`config.mk`:
```
export PLATFORM = ihp-sg13g2
export DESIGN_NAME = instr_loader
export DESIGN_NICKNAME = d
export VERILOG_FILES = /design/src/rtl/instr_loader.sv
export SDC_FILE = /design/constraint.sdc
export NUM_CORES = 1
export LEC_CHECK = 0
export BUFFER_PORTS_ARGS = -buffer_cell sg13g2_buf_4
export CORE_MARGIN = 20
export CORE_UTILIZATION = 40
export CTS_CLUSTER_DIAMETER = 150
export DETAILED_ROUTE_END_ITERATION = 8
export PLACE_DENSITY_LB_ADDON = 0.08
export SYNTH_ARGS = -nofsm -noshare
export SYNTH_HDL_FRONTEND = slang
export SYNTH_SLANG_ARGS = --single-unit
```
`constraint.sdc`:
```
create_clock -name Clk -period 1.9 [get_ports Clk]
set_input_delay 0.19 -clock Clk [delete_from_list [all_inputs] [get_ports Clk]]
set_output_delay 0.19 -clock Clk [all_outputs]
set_load 0.01 [all_outputs]
```
`src/rtl/instr_loader.sv`:
```
// Boot loader: framed byte stream (SYNC, count, big-endian words, XOR checksum) into instruction ROM.
// Optional inactivity timeout enabled by defining LOADER_TIMEOUT_EN.
module instr_loader #(
  parameter int          N       = 5,
  parameter logic [7:0]  SYNC    = 8'hA5,
  parameter int          TIMEOUT = 1024
) (
  input  logic         Clk,
  input  logic         Reset,
  input  logic [7:0]   in_data,
  input  logic         in_valid,
  output logic         in_ready,
  output logic         wr_en,
  output logic [N-1:0] wr_addr,
  output logic [31:0]  wr_data,
  output logic         cpu_reset,
  output logic         done,
  output logic         error,
  output logic [N:0]   words_loaded
);

  typedef enum logic [2:0] {IDLE, COUNT, DATA, CHECK, DONE, ERROR} state_t;

  state_t       state, state_next;
  logic         accept;
  logic         count_ok;
  logic         last_word;
  logic         timed_out;
  logic [N:0]   frame_len;
  logic [1:0]   byte_idx;
  logic [23:0]  word_buf;
  logic [7:0]   checksum;

  assign in_ready  = (state != DONE);
  assign accept    = in_valid && in_ready;
  assign count_ok  = (in_data != 8'd0) && (int'(in_data) <= (1 << N));
  assign last_word = ((words_loaded + (N+1)'(1)) == frame_len);

`ifdef LOADER_TIMEOUT_EN
  localparam int TW = $clog2(TIMEOUT + 1);
  logic [TW-1:0] idle_cnt;

  // Counts cycles since the last accepted byte or state change; saturates at the limit.
  always_ff @(posedge Clk) begin
    if (Reset || accept || (state_next != state)) idle_cnt <= '0;
    else if (!timed_out)                          idle_cnt <= idle_cnt + TW'(1);
  end

  assign timed_out = (idle_cnt == TW'(TIMEOUT - 1));
`else
  assign timed_out = 1'b0;
`endif

  always_ff @(posedge Clk) begin
    if (Reset) state <= IDLE;
    else       state <= state_next;
  end

  // NOTE: state_next gets its default before the case so no path leaves it unassigned (no latch).
  always_comb begin
    state_next = state;
    case (state)
      IDLE:    if (accept && in_data == SYNC) state_next = COUNT;
      COUNT:   if (accept) state_next = count_ok ? DATA : ERROR;
      DATA:    if (accept && byte_idx == 2'd3 && last_word) state_next = CHECK;
      CHECK:   if (accept) state_next = (in_data == checksum) ? DONE : ERROR;
      DONE:    state_next = DONE;
      ERROR:   if (accept && in_data == SYNC) state_next = COUNT;
      default: state_next = IDLE;
    endcase
    if (timed_out && !accept && (state inside {COUNT, DATA, CHECK}))
      state_next = ERROR;
  end

  // NOTE: all sequential state uses non-blocking assignments so every register samples pre-edge values.
  always_ff @(posedge Clk) begin
    if (Reset) begin
      wr_en        <= 1'b0;
      wr_addr      <= '0;
      wr_data      <= '0;
      cpu_reset    <= 1'b1;
      done         <= 1'b0;
      error        <= 1'b0;
      words_loaded <= '0;
      frame_len    <= '0;
      byte_idx     <= '0;
      word_buf     <= '0;
      checksum     <= '0;
    end else begin
      wr_en     <= 1'b0;
      done      <= (state_next == DONE);
      error     <= (state_next == ERROR);
      cpu_reset <= (state_next != DONE);
      if (accept) begin
        case (state)
          COUNT: if (count_ok) begin
            frame_len    <= (N+1)'(in_data);
            words_loaded <= '0;
            checksum     <= '0;
            byte_idx     <= '0;
          end
          DATA: begin
            checksum <= checksum ^ in_data;
            word_buf <= {word_buf[15:0], in_data};
            byte_idx <= byte_idx + 2'd1;
            if (byte_idx == 2'd3) begin
              wr_en        <= 1'b1;
              wr_addr      <= words_loaded[N-1:0];
              wr_data      <= {word_buf, in_data};
              words_loaded <= words_loaded + (N+1)'(1);
            end
          end
          default: ;
        endcase
      end
      // A byte index left mid-word by a timeout must not leak into the next frame.
      if (state_next == ERROR) byte_idx <= '0;
    end
  end

endmodule

```
# Word-level counts from Yosys, hierarchy flattened

Index checks and enable logic that the tools add are counted.

Register bits after elaboration: 90
Input bits: 11
Output and inout bits: 48
Word-level logic and storage cells: 64

Add/subtract/negate cells: 2
$lt $le $gt $ge: 1
Equal/unequal tests: 15
Muxes and demuxes: 15
Bitwise gates (word level): 3
Reduce and logical (&&, ||, !) cells: 16

Operator list:

| cell                                                                             | count |
|---|---|
| 8-bit case mux with 2 select lines                                               | 1 |
| 3-bit two-way mux                                                                | 5 |
| 3-bit case mux with 5 select lines                                               | 1 |
| 3-bit equality test, second input constant                                       | 4 |
| 6-bit two-way mux                                                                | 2 |
| 6-bit case mux with 2 select lines                                               | 1 |
| 3-bit AND reduction                                                              | 3 |
| 8-bit equality test                                                              | 1 |
| 8-bit equality test, second input constant                                       | 1 |
| 8-bit by 6-bit less-or-equal comparator with 1-bit output, second input constant | 1 |
| 8-bit two-way mux                                                                | 1 |
| 8-bit nonzero test                                                               | 1 |
| 8-bit bitwise XOR                                                                | 1 |
| 6-bit by 1-bit adder with 6-bit output, second input constant                    | 1 |
| 3-bit by 2-bit equality test with 1-bit output, second input constant            | 2 |
| 6-bit equality test                                                              | 1 |
| 3-bit inequality test, second input constant                                     | 2 |
| 1-bit logical AND                                                                | 5 |
| 2-bit inequality test, second input constant                                     | 2 |
| 2-bit case mux with 2 select lines                                               | 1 |
| 4-bit AND reduction                                                              | 1 |
| 2-bit OR reduction                                                               | 2 |
| 3-bit by 1-bit equality test with 1-bit output, second input constant            | 1 |
| 3-bit zero test                                                                  | 1 |
| other kinds (8)                                                                  | 10 |

# Depth between registers and ports, before layout

Gate-level depths: netlist of run 1.

Word-level depth: 8
Mapped depth: 9

# Least setup slack after synthesis of run 1

No wires, ideal clock.

Path type: in2reg
From: in in_data[6]
To: reg checksum[7]
Arrival: 1011 ps
Required time: 1774 ps
Path slack: 763 ps
Stages on the path: 9
Buffers on the path: 3
Cells stage by stage: buf_4 -> nor2_2 -> nand4_1 -> a21o_1 -> buf_8 -> and2_2 -> buf_8 -> o21ai_1 -> a21oi_1

Cells in the longest elaborated chain, start to end: 4

RTL lines:

| what                                                                                            | RTL line | text |
|---|---|---|
| start, declared                                                                                 | 10       | `input logic [7:0] in_data,` |
| 8-bit by 6-bit less-or-equal comparator with 1-bit output or 8-bit nonzero test (tied branches) | 36       | `assign count_ok = (in_data != 8'd0) && (int'(in_data) <= (1 << N));` |
| 1-bit logical AND *                                                                             | 36       |  |
| 2-bit inequality test (no line) *                                                               | --       |  |
| 3-bit AND reduction (no line) *                                                                 | --       |  |
| end signal, assigned                                                                            | 103      | `checksum <= checksum ^ in_data;` |
| end, declared                                                                                   | 32       | `logic [7:0] checksum;` |

Mark *: on every way between the ends. The rest lies on a longest branch, timed or not.
A chain may end at the register's enable or synchronous reset.

# Worst setup path after layout of run 1

From: reg state[1]
To: reg words_loaded[1]

Cells in the longest elaborated chain, start to end: 3

RTL lines:

| what                                                                   | RTL line | text |
|---|---|---|
| start, declared                                                        | 24       | `state_t state, state_next;` |
| start signal, assigned                                                 | 56       | `else state <= state_next;` |
| 3-bit by 2-bit equality test with 1-bit output (tied with other cells) | 95       | `case (state)` |
| 2-bit inequality test (no line) (tied with other cells)                | --       |  |
| 4-bit AND reduction (no line)                                          | --       |  |
| end signal, assigned                                                   | 110      | `words_loaded <= words_loaded + (N+1)'(1);` |
| end, declared                                                          | 19       | `output logic [N:0] words_loaded` |

Parallel ways exist; a longest one is shown, timed or not.

==> metrics.md, run 1 <==
| Metric | Value |
|---|---|
| Crit path buf inv count | 2 |
| Crit path launch type | register |
| Period utilisation layout | 74.9% |
| Outcome | complete, but fails checks |
| GRT Util Overall | 6.27% |
| Reg2reg path depth | 8 |
| Clock slew at reported path FFs | 0.03 ns |
| Slew headroom | 88.8% |
| Worst skew pair latency | 0.30 ns |
| Share of post-route cells with drive strength above 1 | between 10% and 20% |
| Post-CTS Setup Bufs | 0 |
| Hold-fix buffers at CTS | 0 |
| Most used cell, CP | buf_1 |
| Worst path depth | 8 |
| Die X | 180 um |
| Skew final | 0.00745 ns |
| Vias per cell | 5.25 |
| Final hold vios | 0 |
| Number of fill cells | 1,072 |
| Post-CTS Resized | 0 |
| Fin nets | 656 |
| Antenna violation net count after detailed routing | 0 |
| Library cells used by synthesis | 34 |
| Worst hold slack | 0.0792 ns |
| Fin. max-slew vios | 0 |
| DRT iter0 DRCs | ~110 |
| Crit path DAT | 1.60 ns |
| H-tree Lvls | 4 |
| Max-cap violations | 0 |
| Clock Sinks | 90 |
| Mapped Cells | 470 |
| Root Driver | buf_8 |
| Port Buf Inserts | 58 |
| Static leakage | 610 nW |
| Dpl hpwl | 11.0 mm |
| Via Count | roughly 3.4k |
| Critical path cell sequence | buf_1, nor2b_1, nand4_1, a21o_1, buf_1, a21o_2, o21ai_1, a21oi_1 |
| VDD IR-drop max | approximately 43 mV |
| FP Rows | 36 |
| Synthesis-stage register bit count | 90 |
| GRT overflow | 0 |
| Number of diodes | 0 |
| Routability congestion estimate | 0.507 |
| Crit Path Category | register to register |
| Cell Area, Synth | between 0.007 and 0.008 mm2 |
| First-pass GRT wire length | between 20 and 25 mm |
| Max Fclk | about 700 MHz |
| CTS Buffer Depth | 2 |
| CTS buffer count | 17 |
| Setup crit start | state[1] |
| I/O Pins | 59 |
| Via count of the first global-routing pass | 3,713 |
| Unrepaired setup endpoints after global routing | false |
| Max-fanout violation count | 1 |
| Crit path max-delay family | compound AO/OA/AOI/OAI gates |
| YS warnings | 1 |
| Post-Place Setup Slack | 0.420 ns |
| Fin Setup TNS | 0 ns |
| Min Tclk post-route | 1.42 ns |
| Drt wl/cell | 22.3 um |
| Die area | 0.0325 mm2 |
| DRT Wirelength | between 10 and 15 mm |
| Total power per unit cell area | 444 mW/mm2 |
| TritonCTS clock tree | built |
| Core ar. | 0.0190 mm2 |
| Largest net degree at the start of global routing | 17 |
| Average size of a mapped cell | between 15 and 20 um2 |
| Die height | 180 um |
| CP endpoint kind | register |
| Failing checks | fanout limit |
| Max incr delay on CP | approximately 0.23 ns |
| Tap cells | 0 |
| Post-synthesis sequential area ratio | around 56% |
| Hold Path Class | primary input to register |
| Initial antenna violation count | 0 |
| Final WS setup | 0.477 ns |
| Reg-to-reg startpoint | state[1] |
| Slowest-stage cell, CP | a21o_1 |
| Worst min-delay path startpoint | Reset |
| Slew @ Worst Pin | around 0.28 ns |
| Worst EP required | ~2.1 ns |
| Setup violations, final | 0 |
| P&R area growth vs syn | 29.0% |
| Pre-Repair DR Iteration Count | 4 |
| DRC | 0 |
| CP Max Fanout | 8 |
| Worst Hold Path Cells | 2 |
| Starting Density | 41.3% |
[flip-flops by register name, indices dropped and copies added, names as in the netlist]
register and count:
wr_data 32, word_buf 24, checksum 8, frame_len 6, words_loaded 6, wr_addr 5
state 3, byte_idx 2, cpu_reset 1, done 1, error 1, wr_en 1
[worst register-to-register path, stage delays in order (launching register included)]
cell	delay, ns
dfrbpq_1	0.17
buf_1	0.14
nor2b_1	0.09
nand4_1	0.16
a21o_1	0.23
buf_1	0.14
a21o_2	0.19
o21ai_1	0.12
a21oi_1	0.08
[per-layer routing]
metal | vias to the layer above | global-route usage (%) | wire length (um)
Metal4 | 0 | 0 | 72
Metal5 | - | 0 | 0
Metal2 | 1488 | 15.8 | 7990
Metal3 | 28 | 9.98 | 6420
Metal1 | 1894 | - | -
[placed cells by master (no fill, tap or decap), drive strengths merged, types with 6 or more instances in the layout]
master and n:
o21ai 17, nor2 25, nor2b 15, mux2 7
xnor2 11, nand2 131, nand4 6, dfrbpq 90
inv 11, a21oi 79, nor3 15, buf 117
and2 8, tiehi 90
[cell type report]
class / count / area [um2] / share of cell area, %
inverter: 5 / 27.2 / 0.268
clock buffer: 17 / 749 / 7.39
timing repair buffer: 100 / 1160 / 11.5
tie: 90 / 653 / 6.44
multi-input combinational: 341 / 3100 / 30.6
clock inverter: 6 / 32.7 / 0.322
sequential: 90 / 4410 / 43.5
[worst paths after layout]
path                           to  slack [ns]
hold reg to reg       wr_data[25]        0.30
setup / recovery  words_loaded[1]        0.48
setup reg to reg  words_loaded[1]        0.48
hold / removal        checksum[0]        0.08
[cell usage after synthesis]
library cell  instances  share of area, %
a21o_1                2              0.32
a21o_2                1              0.18
a21oi_1              78               9.0
a21oi_2               1              0.18
a221oi_1              1              0.18
a22oi_1               3              0.41
and2_1                7              0.81
and2_2                1              0.14
buf_1                22               2.0
buf_2                 5              0.58
buf_4                 4              0.74
buf_8                 2              0.60
dfrbpq_1             90                56
inv_1                 5              0.35
mux2_1                7               1.6
nand2_1             131                12
nand2b_1              4              0.46
nand3_1               2              0.23
nand3b_1              2              0.32
nand4_1               6              0.83
nor2_1               22               2.0
nor2_2                3              0.42
nor2b_1              14               1.6
nor2b_2               1              0.16
nor3_1                6              0.69
nor3_2                9               1.9
nor4_1                2              0.28
nor4_2                1              0.28
o21ai_1              17               2.0
or2_1                 4              0.46
or3_1                 2              0.32
tiehi                 1             0.092
xnor2_1              11               2.0
xor2_1                3              0.55
[power by group]
group	internal, mW	switching (mW)
logic	0.0227	0.0616
registers	2.56	0.0000987
clock network	1.27	0.587
total	3.85	0.648
[per-stage QoR]
| step | cell area (um2) | util, % | instances | power, mW |
|---|---|---|---|---|
| 6_report | 10100 | 53.3 | 649 | 4.50 |
| 5_1_grt | 10100 | 53.3 | 649 | 4.62 |
| 4_1_cts | 10100 | 53.3 | 649 | 4.54 |
| 3_5_place_dp | 9360 | 49.2 | 626 | 2.67 |
| 3_3_place_gp | 9360 | 49.2 | 626 | 2.67 |
| 2_1_floorplan | 8500 | - | 559 | 2.64 |
[kinds of logic after synthesis]
family,share of synthesized area (%)
AOI/OAI and AO/OA,12.3
and+or+nand+nor,23.0
muxes,1.62
xor gates and xnor gates,2.59
DFF,56.1
buffers and inverters,4.30
other,0.0924
(Power assumes the default switching activity.)
==> run 2, diff against run 1 <==
- clock period: 1.9 -> 1.31 ns (I/O delays scaled with it)
==> run 2 against run 1 <==
  * Non-clock buffer count rose by 17
  * Die area did not move
  * Utilization rose by 1.2 points
  * Largest cell class unchanged
  * The flow still finishes with violations (fanout limit)
  * First-iteration DRC count did not move
  * Critical path type unchanged
  * Routed wire length rose by 0.20%
==> metrics.md, run 2 (same netlist as run 1, synthesis figures left out) <==
| Metric | Value |
|---|---|
| Switching Power | 937 uW (was 648 uW) |
| Number of fill cells | 1,090 (was 1,072) |
| Pre-Repair DR Iteration Count | 4 (unchanged) |
| Period utilisation layout | 95.0% (was 74.9%) |
| Worst skew pair latency | 0.29 ns (was 0.30 ns) |
| Clock share of power | 41.1% (was 41.2%) |
| FF/Latch Area | 0.00441 mm2 (about the same) |
| Max Fclk | 803 MHz (was 703 MHz) |
| Final hold vios | 0 (unchanged) |
| Setup violations, final | 0 (unchanged) |
| Routability congestion estimate | 0.507 (about the same) |
| Crit path launch type | register (unchanged) |
| DRC | 0 (unchanged) |
| Die X | 180 um (unchanged) |
| Share of post-route cells with drive strength above 1 | 17.4% (was 14.3%) |
| Max-cap violations | 0 (unchanged) |
| Max-fanout violation count | 1 (unchanged) |
| Via count of the first global-routing pass | 3,712 (was 3,713) |
| Initial antenna violation count | 0 (unchanged) |
| Worst EP required | 1.48 ns (was 2.08 ns) |
| Clock slew at reported path FFs | 0.03 ns (about the same) |
| TritonCTS clock tree | built (unchanged) |
| Part of the power in registers | 56.9% (about the same) |
| DRT iter0 DRCs | 111 (unchanged) |
| Failing checks | fanout limit (unchanged) |
| Port Buf Inserts | 58 (unchanged) |
| First-pass GRT wire length | 23.2 mm (was 23.6 mm) |
| Drt wl/cell | 21.8 um (was 22.3 um) |
| Number of diodes | 0 (unchanged) |
| P&R area growth vs syn | 32.0% (was 29.0%) |
| Crit Path Category | register to register (unchanged) |
| GRT overflow | 0 (unchanged) |
| Static leakage | 593 nW (was 610 nW) |
| Unrepaired setup endpoints after global routing | false (unchanged) |
| Fin nets | 673 (was 656) |
| CP Max Fanout | 8 (unchanged) |
| Crit path DAT | 1.41 ns (was 1.60 ns) |
| Total power per unit cell area | 630 mW/mm2 (was 444 mW/mm2) |
| Slew headroom | 89.6% (was 88.8%) |
| Area taken by multi-input logic gates | 0.00311 mm2 (was 0.00310 mm2) |
| Min Tclk post-route | 1.24 ns (was 1.42 ns) |
| Fin Setup TNS | 0 ns (unchanged) |
| Root Driver | buf_8 (unchanged) |
| Switching power share of the total | 14.3% (was 14.4%) |
| GRT Util Overall | 6.15% (was 6.27%) |
| Placed inst area | 0.00955 mm2 (was 0.00936 mm2) |
| H-tree Lvls | 4 (unchanged) |
| Fin. max-slew vios | 0 (unchanged) |
| CTS Buffer Depth | 2 (unchanged) |
| Core ar. | 0.0190 mm2 (unchanged) |
| Skew final | 0.00576 ns (was 0.00745 ns) |
| Largest Register | wr_data (unchanged) |
| Most common cell after layout, fill and taps aside | nand2_1 (unchanged) |
| Hold Path Class | primary input to register (unchanged) |
| Die height | 180 um (unchanged) |
| Tap cells | 0 (unchanged) |
| Slew @ Worst Pin | 0.261 ns (was 0.282 ns) |
| Antenna violation net count after detailed routing | 0 (unchanged) |
| I/O Pins | 59 (unchanged) |
| CP endpoint kind | register (unchanged) |
| Clock Sinks | 90 (unchanged) |
| Largest net degree at the start of global routing | 17 (unchanged) |
| Commonest cells after routing, fill and taps aside | nand2_1 (131), tiehi (90), dfrbpq_1 (89) (was nand2_1 (131), dfrbpq_1 (90), tiehi (90)) |
| DRT Wirelength | 14.5 mm (about the same) |
| Comb pwr share | 2.0% (was 1.9%) |
| VDD IR-drop max | 10.4 mV (was 43.4 mV) |
| FP Rows | 36 (unchanged) |
| Biggest registers after layout | wr_data (32), word_buf (24), checksum (8) (unchanged) |
| Max reg flops | 32 (unchanged) |
| Outcome | complete, but fails checks (unchanged) |
| Starting Density | 41.3% (unchanged) |
| Final Instance Area | 0.0104 mm2 (was 0.0101 mm2) |
| Via Count | 3,447 (was 3,410) |
| Dpl hpwl | 11.4 mm (was 11.0 mm) |
| Vias per cell | 5.18 (was 5.25) |
| CTS buffer count | 17 (unchanged) |
| Die area | 0.0325 mm2 (unchanged) |
| Pint | 5.59 mW (was 3.85 mW) |
==> run 2: cell count changes in the layout (fill, tap and decap cells not counted), moves of 2 or more <==
cell   change
buf_4      +2
buf_8      +3
buf_1      -3
buf_2     +14
==> run 2: what timing repair did <==
action / 4_1_cts / 5_1_grt
setup endpoints to repair: 0 / 62
hold buffers: 1 / 0
setup buffers: 0 / 1
hold endpoints to repair: 1 / 0
gates resized for setup: 0 / 7
==> run 2: routing by layer <==
metal	vias to the layer above	GRT usage, %	wire length [um]
Metal5	-	0	0
Metal4	0	0	77
Metal3	27	10.1	6540
Metal2	1491	15.1	7890
Metal1	1929	-	-
==> run 2: path summary, 6_finish.rpt <==
path,cells after the start,from,slack [ns],endpoint
max reg2reg,8,state[1],0.07,words_loaded[1]
max,8,state[1],0.07,words_loaded[1]
min,3,in_data[5],0.03,wr_data[5]
min reg2reg,2,word_buf[19],0.29,wr_data[27]
==> run 2: worst max-delay path: stages (launching register included) <==
cell      delay [ns]
dfrbpq_2        0.21
buf_1           0.09
nor4_2          0.09
o21ai_1         0.10
a21o_2          0.18
buf_8           0.09
a21o_2          0.18
o21ai_1         0.11
a21oi_1         0.07
==> run 2: power by group through the flow <==
stage	Sequential, mW	Combinational (mW)	Clock (mW)
after floorplan	3.75	0.0775	0
after global placement	3.75	0.122	0
after detailed placement	3.75	0.123	0
after CTS	3.71	0.125	2.74
after global routing	3.71	0.145	2.83
final	3.72	0.129	2.68
==> run 2: final cells by class <==
class	instances	share of cell area, %
Clock buffer	17	7.23
Multi-Input combinational cell	341	30.0
Timing Repair Buffer	117	13.4
Clock inverter	6	0.315
Inverter	5	0.262
Sequential cell	90	42.5
Tie cell	90	6.30
==> run 2: metrics by stage <==
stage	cells	worst slack (ns)	total power, mW	utilization (%)	hold WS [ns]
floorplan	559	0.187	3.83	-	0.237
global placement	641	0.0522	3.87	50.2	0.286
detailed placement	641	0.00877	3.87	50.2	0.290
CTS	665	0.0151	6.58	54.4	0.0132
global route	666	0.00179	6.69	54.6	0.0405
finish	666	0.0651	6.53	54.6	0.0332
